--- config.mk ---
export PLATFORM = asap7
export DESIGN_NAME = sort_core
export DESIGN_NICKNAME = d
export VERILOG_FILES = /design/src/rtl/sort_core.sv
export SDC_FILE = /design/constraint.sdc
export NUM_CORES = 1
export LEC_CHECK = 0
export ABC_AREA = 1
export BUFFER_PORTS_ARGS = -buffer_cell BUFx2_ASAP7_75t_R
export CAP_MARGIN = 20
export CORE_MARGIN = 0.75
export CORE_UTILIZATION = 40
export CORNER = TC
export DETAILED_ROUTE_END_ITERATION = 7
export PLACE_DENSITY_LB_ADDON = 0.1
export REMOVE_ABC_BUFFERS = 1
export SYNTH_ARGS = -nofsm -noshare
export SYNTH_HDL_FRONTEND = slang
export SYNTH_SLANG_ARGS = --single-unit
--- constraint.sdc ---
# times in ps, capacitances in fF
create_clock -name CLK -period 590 [get_ports CLK]
set_clock_uncertainty 10 [all_clocks]
set_input_delay 29.5 -clock CLK [delete_from_list [all_inputs] [get_ports CLK]]
set_output_delay 29.5 -clock CLK [all_outputs]
set_load 2 [all_outputs]
--- src/rtl/sort_core.sv ---
// sort_core: sorts NBLK two-key blocks held in an external DRAM.
//
// Three stages run in sequence after reset:
//   init    - writes blocks 0..NBLK-1 with a generated key pattern
//   sort    - N = 2*NBLK passes of odd-even transposition sort, moving one
//             block per DRAM transaction
//   readout - reads every block in order and streams its two keys on
//             F01_deq0/F01_deq1 with F01_dot0/F01_dot1, flagging ERROR if
//             the stream ever decreases
//
// Ports:
//   CLK        rising-edge clock
//   RST        asynchronous active-low reset
//   initdone   sticky, init stage complete
//   sortdone   sticky, readout stage complete
//   ERROR      sticky, readout stream went down at least once
//   d_busy     DRAM controller is executing a request
//   d_din      write data block {key1, key0}
//   d_w        DRAM consumes the write block this cycle
//   d_dout     read data block {key1, key0}
//   d_douten   d_dout valid strobe
//   d_req      2'b01 read, 2'b10 write, one-cycle pulse
//   d_initadr  byte address of the requested block
//   d_blocks   block count of the request (always 1)

module sort_core #(
  parameter int          DRAMW    = 64,
  parameter int          NBLK     = 8,
  parameter string       INITTYPE = "reverse",
  parameter logic [31:0] BASEADR  = 32'd0
) (
  input  logic             CLK,
  input  logic             RST,
  output logic             initdone,
  output logic             sortdone,
  input  logic             d_busy,
  output logic [DRAMW-1:0] d_din,
  input  logic             d_w,
  input  logic [DRAMW-1:0] d_dout,
  input  logic             d_douten,
  output logic [1:0]       d_req,
  output logic [31:0]      d_initadr,
  output logic [31:0]      d_blocks,
  output logic             ERROR
);

  localparam int N  = 2 * NBLK;
  localparam int BW = $clog2(NBLK);
  localparam int PW = $clog2(N);

  localparam logic [BW-1:0] LAST_BLK   = BW'(NBLK - 1);
  localparam logic [PW-1:0] LAST_PHASE = PW'(N - 1);
  localparam logic [31:0]   XS_SEED    = 32'd2463534242;

  localparam logic [1:0] MODE = (INITTYPE == "sorted")   ? 2'd1 :
                                (INITTYPE == "xorshift") ? 2'd2 : 2'd0;

  localparam logic [1:0] REQ_RD = 2'b01;
  localparam logic [1:0] REQ_WR = 2'b10;

  typedef enum logic [3:0] {
    INIT_REQ,
    INIT_WAIT,
    PASS_RD_REQ,
    PASS_RD_WAIT,
    PASS_WR_REQ,
    PASS_WR_WAIT,
    OUT_RD_REQ,
    OUT_RD_WAIT,
    DONE
  } state_t;

  state_t          state;
  logic [BW-1:0]   blk;
  logic [BW-1:0]   wr_blk;
  logic [PW-1:0]   phase_a;
  logic [PW-1:0]   phase_b;
  logic            pchange_a;
  logic            pchange_b;
  logic            last_phase;
  logic            seen;
  logic            loaded;
  logic [31:0]     xs_state;
  logic [31:0]     hold_k0;
  logic [31:0]     hold_k1;
  logic [31:0]     prev_key;
  logic            have_prev;
  logic            F01_deq0;
  logic            F01_deq1;
  logic [31:0]     F01_dot0;
  logic [31:0]     F01_dot1;

  logic [31:0]     rd_k0;
  logic [31:0]     rd_k1;
  logic [31:0]     blk_ext;
  logic [31:0]     xs_a;
  logic [31:0]     xs_b;
  logic [31:0]     init_k0;
  logic [31:0]     init_k1;
  logic            wr_done;

  assign phase_b   = phase_a;
  assign pchange_b = pchange_a;

  assign rd_k0 = d_dout[31:0];
  assign rd_k1 = d_dout[63:32];

  // A write is finished once the controller has shown activity (busy or the
  // write strobe) and busy has dropped again.
  assign wr_done = seen & ~d_busy;

  function automatic logic [31:0] xorshift32(input logic [31:0] x);
    logic [31:0] t;
    t = x ^ (x << 13);
    t = t ^ (t >> 17);
    t = t ^ (t << 5);
    return t;
  endfunction

  function automatic logic [DRAMW-1:0] pack(input logic [31:0] k0, input logic [31:0] k1);
    logic [DRAMW-1:0] b;
    b = '0;
    b[63:0] = {k1, k0};
    return b;
  endfunction

  function automatic logic [31:0] adr_of(input logic [BW-1:0] b);
    return BASEADR + (32'(b) << 3);
  endfunction

  // Key pair for the init block currently addressed by blk. Key index i lives
  // in block i/2, so block blk holds indices 2*blk and 2*blk+1.
  always_comb begin
    blk_ext = 32'(blk);
    xs_a    = xorshift32(xs_state);
    xs_b    = xorshift32(xs_a);
    case (MODE)
      2'd1: begin
        init_k0 = (blk_ext << 1) + 32'd1;
        init_k1 = (blk_ext << 1) + 32'd2;
      end
      2'd2: begin
        init_k0 = xs_a;
        init_k1 = xs_b;
      end
      default: begin
        init_k0 = 32'(N) - (blk_ext << 1);
        init_k1 = 32'(N) - (blk_ext << 1) - 32'd1;
      end
    endcase
  end

  // Main sequencer. Every DRAM request is a one-cycle pulse issued only while
  // the controller is idle; the matching WAIT state holds until that single
  // transaction has completed. During odd passes hold_k0/hold_k1 carry the
  // block that has been read but not yet written back, so each boundary
  // compare sees the upper neighbour before the lower block is committed.
  always_ff @(posedge CLK or negedge RST) begin
    if (!RST) begin
      state      <= INIT_REQ;
      blk        <= '0;
      wr_blk     <= '0;
      phase_a    <= '0;
      pchange_a  <= 1'b0;
      last_phase <= 1'b0;
      seen       <= 1'b0;
      loaded     <= 1'b0;
      xs_state   <= XS_SEED;
      hold_k0    <= '0;
      hold_k1    <= '0;
      prev_key   <= '0;
      have_prev  <= 1'b0;
      F01_deq0   <= 1'b0;
      F01_deq1   <= 1'b0;
      F01_dot0   <= '0;
      F01_dot1   <= '0;
      d_req      <= 2'b00;
      d_din      <= '0;
      d_initadr  <= '0;
      d_blocks   <= '0;
      initdone   <= 1'b0;
      sortdone   <= 1'b0;
      ERROR      <= 1'b0;
    end else begin
      d_req     <= 2'b00;
      pchange_a <= 1'b0;
      F01_deq0  <= 1'b0;
      F01_deq1  <= 1'b0;

      // Sortedness check on the keys streamed last cycle: key0 against the
      // previous stream key, then key1 against key0.
      if (last_phase && F01_deq0 && F01_deq1) begin
        if ((have_prev && (F01_dot0 < prev_key)) || (F01_dot1 < F01_dot0))
          ERROR <= 1'b1;
        prev_key  <= F01_dot1;
        have_prev <= 1'b1;
      end

      case (state)
        // Data is loaded one cycle before the request so it is stable ahead
        // of the strobe.
        INIT_REQ: begin
          if (!loaded) begin
            d_din     <= pack(init_k0, init_k1);
            d_initadr <= adr_of(blk);
            xs_state  <= xs_b;
            loaded    <= 1'b1;
          end else if (!d_busy) begin
            d_req    <= REQ_WR;
            d_blocks <= 32'd1;
            seen     <= 1'b0;
            loaded   <= 1'b0;
            state    <= INIT_WAIT;
          end
        end

        INIT_WAIT: begin
          if (wr_done) begin
            if (blk == LAST_BLK) begin
              initdone  <= 1'b1;
              phase_a   <= '0;
              pchange_a <= 1'b1;
              state     <= PASS_RD_REQ;
            end else begin
              blk   <= blk + BW'(1);
              state <= INIT_REQ;
            end
          end else begin
            seen <= seen | d_busy | d_w;
          end
        end

        // The pass-start pulse cycle rewinds the block pointer; the first
        // read of the pass goes out on the following cycle.
        PASS_RD_REQ: begin
          if (pchange_b) begin
            blk <= '0;
          end else if (!d_busy) begin
            d_req     <= REQ_RD;
            d_initadr <= adr_of(blk);
            d_blocks  <= 32'd1;
            state     <= PASS_RD_WAIT;
          end
        end

        PASS_RD_WAIT: begin
          if (d_douten) begin
            if (!phase_a[0]) begin
              d_din  <= (rd_k0 > rd_k1) ? pack(rd_k1, rd_k0) : pack(rd_k0, rd_k1);
              wr_blk <= blk;
              state  <= PASS_WR_REQ;
            end else if (blk == '0) begin
              hold_k0 <= rd_k0;
              hold_k1 <= rd_k1;
              blk     <= BW'(1);
              state   <= PASS_RD_REQ;
            end else begin
              if (hold_k1 > rd_k0) begin
                d_din   <= pack(hold_k0, rd_k0);
                hold_k0 <= hold_k1;
              end else begin
                d_din   <= pack(hold_k0, hold_k1);
                hold_k0 <= rd_k0;
              end
              hold_k1 <= rd_k1;
              wr_blk  <= blk - BW'(1);
              state   <= PASS_WR_REQ;
            end
          end
        end

        PASS_WR_REQ: begin
          if (!d_busy) begin
            d_req     <= REQ_WR;
            d_initadr <= adr_of(wr_blk);
            d_blocks  <= 32'd1;
            seen      <= 1'b0;
            state     <= PASS_WR_WAIT;
          end
        end

        // After the final odd-pass read, the held top block still needs its
        // own write-back before the pass can end.
        PASS_WR_WAIT: begin
          if (wr_done) begin
            if (wr_blk == LAST_BLK) begin
              if (phase_b == LAST_PHASE) begin
                last_phase <= 1'b1;
                blk        <= '0;
                state      <= OUT_RD_REQ;
              end else begin
                phase_a   <= phase_a + PW'(1);
                pchange_a <= 1'b1;
                state     <= PASS_RD_REQ;
              end
            end else if (phase_a[0] && (blk == LAST_BLK)) begin
              d_din  <= pack(hold_k0, hold_k1);
              wr_blk <= LAST_BLK;
              state  <= PASS_WR_REQ;
            end else begin
              blk   <= blk + BW'(1);
              state <= PASS_RD_REQ;
            end
          end else begin
            seen <= seen | d_busy | d_w;
          end
        end

        OUT_RD_REQ: begin
          if (!d_busy) begin
            d_req     <= REQ_RD;
            d_initadr <= adr_of(blk);
            d_blocks  <= 32'd1;
            state     <= OUT_RD_WAIT;
          end
        end

        OUT_RD_WAIT: begin
          if (d_douten) begin
            F01_deq0 <= 1'b1;
            F01_deq1 <= 1'b1;
            F01_dot0 <= rd_k0;
            F01_dot1 <= rd_k1;
            if (blk == LAST_BLK) begin
              sortdone <= 1'b1;
              state    <= DONE;
            end else begin
              blk   <= blk + BW'(1);
              state <= OUT_RD_REQ;
            end
          end
        end

        default: begin
          state <= DONE;
        end
      endcase
    end
  end

endmodule

==> results.yml, run 1 <==
clock_tree:
  cts_buffers: 18
  hold_buffers: 171
  htreeDepth: 1
  clk_transition_reported_paths_ps: 16
  worstSkewPairLatency_ps: 90
  cts_tree: "built"
  cts_buffer_depth: 3
  cts_setup_buffers: 0
  clock-root-buffer: "BUFx8"
  cts_sinks: 253
sta:
  relSlewSlack_pct: 13.4
  tightest_slew_ps: 277
  fin_crit_sh_pct: 81.0
  whs_ps: 2.98
  fmax_mhz: 2090
  slew_violations: 0
  rsz0062_at_grt: "no"
  hold_violations: 0
  finalCriticalPeriod_ps: 478
  tns_ps: 0
  finalSetupViolCount: 0
pwr:
  peakVddDrop_v: 0.00169
  p_leak_nw: 262
  finalPower_w: 0.000979
  p_per_area_mw_per_mm2: 3150
layout:
  area_growth_pct: 13.0
  diodes: 0
  nFillCells: 3819
  nNetsFinal: 2754
  layout-drive-gt1-share_pct: 23.5
logic_synthesis:
  syn_area_um2: 275
  avgSynthCellArea_um2: 0.123
  yosysSeqAreaShare_pct: 34.9
  async_reset_ff_share_pct: 100
  ys_warn_count: 1
  yosysMostFrequentCell: "INVx1"
  syn_inst: 2244
  synth_ff_type: "DFFASRHQNx1"
  yosysUniqueCellTypes: 43
  synth.top_cells.by_count: "INVx1, NOR2x1, DFFASRHQNx1"
  yosysTopAreaCell: "DFFASRHQNx1"
  ys_seq_elements: 253
  synth_top_cell_area_share_pct: 34.9
  synth_area_leaders: "DFFASRHQNx1, NOR2x1, AOI21x1, AO21x1, INVx1"
global_route:
  grt_pass1_vias: 19300
  grt_first_pass_wirelength_um: 11100
  overflow: 0
  grt_max_degree: 121
  grt_use_total_pct: 11.6
worst_setup_path:
  critPathKind: "reg2reg"
  crit_required_ps: 646
  arrival_ps: 533
  r2r_cells: 11
  worstPathMaxFanout: 35
  start_kind: "flip-flop"
  worstSetupEndpointType: "flip-flop"
run_status:
  status: "finished clean"
drt:
  drcViolationCount: 0
  antenna_left: 0
  vias: 21200
  vias_per_cell: 7.23
  drtIter0Drc: 378
  routed_wl_um: 7470
  wl_per_cell_um: 2.54
  drt_first_pass_iters: 4
die:
  dieWidth_um: 27.7
  start_util_pct: 40.5
  dieArea_um2: 769
  die_h_um: 27.7
  rows: 96
  coreArea_um2: 679
  io_pins: 202
placement:
  hpwl_um: 4780
  portBuffers: 141
  gp_congestion: 0.565
flow_run:
  cap_violations: 0
min_path:
  hold_class: "in2reg"
  hold_depth: 5
-- worst max-delay path, cell delays in order, from the launching register on --
cell	delay, ps
DFFASRHQNx1	81
NAND2x1	27
NOR2x1	29
NAND2x2	48
NOR2x2	23
NAND2x1	22
OA21x2	26
AND3x1	35
NAND2x2	17
BUFx3	43
AND2x2	47
AOI21x1	12
-- flip-flops by register name, summed over array words and instances, names as in the netlist, 2 cells and up --
signal	cells
F01_dot1	32
state	4
d_req	2
hold_k1	32
prev_key	32
phase_a	4
wr_blk	3
blk	3
d_din	64
F01_dot0	32
d_initadr	3
hold_k0	32
-- worst paths after layout --
kind                            startpoint         to  slack [ps]
worst max-delay path              state[3]   d_din[8]         112
worst min-delay path            d_dout[47]  d_din[15]           3
worst max register to register    state[3]   d_din[8]         112
worst min register to register    initdone   initdone          45
max in group asynchronous              RST  d_din[12]         455
min in group asynchronous              RST  d_din[19]          14
-- placed cells by master, fill, tap and decap left out, drive strengths merged, types with 94 or more instances in the layout --
master	n
BUF	365
INV	333
NOR2	278
DFFASRHQN	253
TIEHI	253
AO21	198
AOI21	191
NAND2	161
AND3	108
AND2	94
-- final cells by class --
class / instances / area (µm²) / area share (%)
inverter: 331 / 14.6 / 4.71
clock inverter: 2 / 0.146 / 0.0469
tap: 241 / 7.03 / 2.26
clock buffer: 27 / 6.84 / 2.20
tie: 313 / 13.7 / 4.40
timing repair buffer: 338 / 25.9 / 8.33
sequential: 253 / 95.9 / 30.9
multi-input combinational: 1430 / 147 / 47.2
-- metrics by stage --
step	worst slack [ps]	cell area [µm²]	cells	util (%)
2_1_floorplan	-207	271	2327	-
3_3_place_gp	144	291	2734	42.9
3_5_place_dp	131	291	2734	42.9
4_1_cts	123	311	2934	45.8
5_1_grt	94.3	311	2935	45.8
6_report	112	311	2935	45.8
-- routing by layer --
metal	GRT usage, %	wire length [µm]
M7	0	0
M6	0	0
M5	1.45	138
M4	1.67	622
M3	23.6	3600
M2	29.6	3100
-- power by group --
part           switching [W]  internal (W)  total, W
sequential       0.000000732      0.000350  0.000351
combinational       0.000134     0.0000589  0.000193
clock               0.000193      0.000241  0.000435
-- cell families after synthesis --
| logic type | count (synthesis) | synth area share [%] |
|---|---|---|
| and+or+nand+nor | 715 | 23.4 |
| buffers and inverters | 559 | 11.8 |
| adders and majority gates | 12 | 0.572 |
| DFF | 253 | 34.9 |
| other | 2 | 0.0318 |
| AOI/OAI and AO/OA | 646 | 26.0 |
| xor gates and xnor gates | 57 | 3.33 |
Power figures use the tool's default switching activity.
==> run 2, diff against run 1 <==
- clock period: 590 -> 440 ps (I/O delays scaled with it)
==> run 2 against run 1 <==
  * The run now ends with max-slew violations unresolved
  * Design area up 2.2%
  * Global-route usage down 0.12 points
  * Largest power group unchanged
  * Clock power up 37%
  * Wire length down 0.82%
==> results.yml, run 2 (synthesis gave the netlist of run 1 again) <==
global_route:
  grt-busiest-layer: "M2"
  grt_max_degree: 119
  grt_first_pass_wirelength_um: 11100
  grt_use_total_pct: 11.5
  use_m4_pct: 1.69
  grt_pass1_vias: 19500
  m3_usage_pct: 23.2
  overflow: 0
  use_m2_pct: 29.1
sta:
  relSlewSlack_pct: -8.57
  finalSetupViolCount: 0
  rsz0062_at_grt: "yes"
  finalCriticalPeriod_ps: 431
  tightest_slew_ps: 347
  fmax_mhz: 2320
  fin_crit_sh_pct: 98.0
  slew_violations: 47
  hold_violations: 0
layout:
  final_design_area_no_fill_um2: 318
  layout-drive-gt1-share_pct: 25.3
  final_cell_mix: "BUFx2, INVx1, NOR2x1"
  nNetsFinal: 2818
  diodes: 0
  area_growth_pct: 15.4
  nFillCells: 3850
  postLayoutCoreUtil_pct: 46.8
  mostFrequentLayoutCell: "BUFx2"
  largest_reg_flops: 64
  top_register: "d_din"
drt:
  drtIter0Drc: 415
  vias_per_cell: 7.22
  antenna_left: 0
  routed_wl_um: 7410
  vias: 21700
  drcViolationCount: 0
  drt_first_pass_iters: 4
  wl_per_cell_um: 2.47
worst_setup_path:
  r2r_cells: 11
  crit_required_ps: 496
  worstPathMaxFanout: 33
  critPathKind: "reg2reg"
  worstSetupEndpointType: "flip-flop"
  start_kind: "flip-flop"
  arrival_ps: 487
  rr_endpoint: "d_din[52]"
  r2r_start: "state[2]"
  reg2reg_slack_ps: 9
min_path:
  hold_depth: 5
  hold_class: "in2reg"
  hold_path_end: "hold_k0[27]"
  hold_start: "d_dout[27]"
placement:
  gp_congestion: 0.571
  place_area_um2: 295
  portBuffers: 141
  hpwl_um: 4920
clock_tree:
  cts_buffers: 18
  htreeDepth: 1
  cts_buffer_depth: 3
  clock-root-buffer: "BUFx8"
  worstSkewPairLatency_ps: 92
  cts_sinks: 253
  cts_tree: "built"
  clk_transition_reported_paths_ps: 19
run_status:
  status: "finished with violations"
  violations: "max-slew violations"
die:
  io_pins: 202
  die_h_um: 27.7
  dieArea_um2: 769
  rows: 96
  coreArea_um2: 679
  start_util_pct: 40.5
  dieWidth_um: 27.7
flow_run:
  cap_violations: 0
pwr:
  peakVddDrop_v: 0.00246
  p_leak_nw: 274
  p_per_area_mw_per_mm2: 4200
==> run 2: worst max-delay path, cell delays in order (launching register included) <==
cell         delay, ps
DFFASRHQNx1         76
NAND2x1             16
NOR2x1              29
NAND2x2             22
BUFx3               36
AND2x2              34
NAND2x1             12
AND3x1              36
NAND2x2             20
BUFx6f              28
AND2x2              42
AOI21x1             13
==> run 2: metrics by stage <==
stage	setup TNS, ps	hold slack [ps]	setup slack, ps	total power [W]	std cells
after floorplan	-47638	-9.16	-357	0.000643	2327
after global placement	0	34.1	27.7	0.000714	2772
after detailed placement	0	34.2	18.7	0.000716	2772
after CTS	0	0.0143	11.1	0.00134	2992
after global routing	-4.19	0.944	-1.77	0.00137	3001
final	0	5.41	8.92	0.00133	3001
==> run 2: how the worst max path moves through the flow <==
stage                           start           to  cells past startpoint
after floorplan            phase_a[0]   hold_k0[0]                      5
after global placement       state[2]    d_din[31]                     11
after detailed placement     state[2]    d_din[31]                     11
after CTS                    state[2]    d_din[31]                     11
after global routing      hold_k1[13]  hold_k0[21]                     14
final                        state[2]    d_din[52]                     11
==> run 2: what timing repair did <==
item / CTS / global route
hold buffers: 189 / 1
hold endpoints to repair: 275 / 3
endpoints found under the setup margin: 0 / 33
setup buffers: 0 / 8
==> run 2: area by class of cell <==
type                    count  area [µm²]  area share [%]
multi-input cells        1430         147            46.2
flip-flops and latches    253        95.9            30.2
repair buffers            402        31.9            10.0
inverters                 331        14.6            4.61
tie cells                 313        13.7            4.31
well taps                 241        7.03            2.21
clock buffers              25        6.66            2.10
clock inverters             6       0.991           0.312
==> run 2: power breakdown <==
part	leakage [nW]	internal, W	switching, W
Combinational	219	0.0000850	0.000182
Clock	11.0	0.000323	0.000273
Sequential	43.5	0.000469	0.000000727
==> run 2: routing by layer <==
metal	wire, µm	part of all wire, %
M7	0	0
M6	0	0
M5	175	2.4
M4	627	8.5
M3	3560	48
M2	3040	41
==> run 3, diff against run 2 <==
- PLACE_DENSITY: default -> 0.65
- PLACE_DENSITY_LB_ADDON: 0.1 -> default
- SETUP_SLACK_MARGIN: default -> 5.0
==> run 3 against run 2 <==
  * The run now ends clean
  * Wire length down 4.1%
  * Clock power down 10%
  * Utilization down 0.35 points
  * Flip-flop and latch count unchanged
  * First-iteration DRC count down 2.9%
  * Largest cell class unchanged
==> results.yml, run 3 (synthesis gave the netlist of run 1 again) <==
pwr:
  power_frac_comb_pct: 20.8
  switchingPower_w: 0.000433
  power.share.switching_pct: 34.1
  p_per_area_mw_per_mm2: 4030
  clkPwrFrac_pct: 42.3
  p_leak_nw: 269
  peakVddDrop_v: 0.00256
  power_frac_seq_pct: 37.0
  p_int_w: 0.000838
worst_setup_path:
  worstSetupEndpointType: "flip-flop"
  critPathKind: "reg2reg"
  start_kind: "flip-flop"
  arrival_ps: 483
  crit_required_ps: 496
  r2r_cells: 10
  worstPathMaxFanout: 36
sta:
  finalCriticalPeriod_ps: 428
  tightest_slew_ps: 269
  slew_violations: 0
  fin_crit_sh_pct: 97.2
  relSlewSlack_pct: 15.8
  finalSetupViolCount: 0
  hold_violations: 0
  fmax_mhz: 2340
  setup_ws_ps: 12.2
  whs_ps: 3.62
  rsz0062_at_grt: "no"
placement:
  place_ws_ps: 11.9
  place_inst: 2761
  hpwl_um: 4750
  place_area_um2: 294
  portBuffers: 141
  gp_congestion: 0.587
clock_tree:
  cts_sinks: 253
  cts_tree: "built"
  clock-root-buffer: "BUFx8"
  worstSkewPairLatency_ps: 87
  cts_buffers: 17
  htreeDepth: 1
  cts_buffer_depth: 3
  clk_transition_reported_paths_ps: 16
drt:
  antenna_left: 0
  routed_wl_um: 7100
  drtIter0Drc: 403
  vias_per_cell: 7.15
  drt_first_pass_iters: 4
  wl_per_cell_um: 2.37
  drcViolationCount: 0
  vias: 21400
global_route:
  grt_first_pass_wirelength_um: 10800
  overflow: 0
  grt_use_total_pct: 11.0
  grt_pass1_vias: 19700
  grt_max_degree: 79
run_status:
  status: "finished clean"
die:
  start_util_pct: 40.5
  dieWidth_um: 27.7
  rows: 96
  dieArea_um2: 769
  coreArea_um2: 679
  io_pins: 202
  die_h_um: 27.7
layout:
  nFillCells: 3656
  final_cell_mix: "BUFx2, INVx1, NOR2x1"
  top_register: "d_din"
  area_growth_pct: 14.5
  layout-drive-gt1-share_pct: 25.0
  nNetsFinal: 2811
  mostFrequentLayoutCell: "BUFx2"
  postLayoutCoreUtil_pct: 46.4
  final_design_area_no_fill_um2: 315
  diodes: 0
  largest_reg_flops: 64
  multi_input_area_um2: 147
  ff_latch_area_um2: 95.9
  final_cells: 2991
min_path:
  hold_depth: 5
  hold_class: "in2reg"
flow_run:
  cap_violations: 0
## run 3: critical path: stages, from the launching register on
cell and delay (ps):
DFFASRHQNx1 76, NAND2x1 21, NOR2x1 28, NAND2x2 29, BUFx5 41, OA21x2 31, AND3x1 34, NAND2x2 22
BUFx6f 30, AND2x2 42, AOI21x1 13
## run 3: layout make-up
type / count / share of cell area, %
Sequential cell: 253 / 30.4
Timing Repair Buffer: 396 / 9.82
Tie cell: 313 / 4.34
Multi-Input combinational cell: 1430 / 46.5
Clock buffer: 24 / 1.90
Tap cell: 241 / 2.23
Inverter: 331 / 4.65
Clock inverter: 3 / 0.0786
## run 3: power groups by stage
stage | logic, W | registers (W) | clock network, W
5_1_grt | 0.000277 | 0.000470 | 0.000559
2_1_floorplan | 0.000160 | 0.000484 | 0
3_5_place_dp | 0.000231 | 0.000481 | 0
6_report | 0.000264 | 0.000470 | 0.000537
3_3_place_gp | 0.000228 | 0.000481 | 0
4_1_cts | 0.000262 | 0.000470 | 0.000541
## run 3: repair_timing
item,4_1_cts,5_1_grt
gates resized for setup,0,5
endpoints found under the setup margin,0,72
setup buffers,0,4
hold endpoints to repair,286,3
hold buffers,198,1
## run 3: worst paths after layout
| path | slack [ps] | startpoint | endpoint |
|---|---|---|---|
| max | 12 | state[2] | d_din[20] |
| min | 4 | d_dout[14] | d_din[14] |
| max reg2reg | 12 | state[2] | d_din[20] |
| min reg2reg | 45 | initdone | initdone |
| max in group asynchronous | 295 | RST | state[0] |
| min in group asynchronous | 7 | RST | d_din[25] |
## run 3: per-stage QoR
step | total power [W] | TNS, ps
finish | 0.00127 | 0
global route | 0.00131 | 0
CTS | 0.00127 | 0
detailed placement | 0.000712 | 0
global placement | 0.000709 | 0
floorplan | 0.000643 | -47638
## run 3: metal layers
metal / up-vias / routed length, µm / track usage, %
M2: 12100 / 2670 / 27.2
M6: 0 / 0 / 0
M1: 7821 / - / -
M3: 1353 / 3530 / 22.9
M5: 0 / 153 / 1.62
M7: - / 0 / 0
M4: 148 / 751 / 1.75
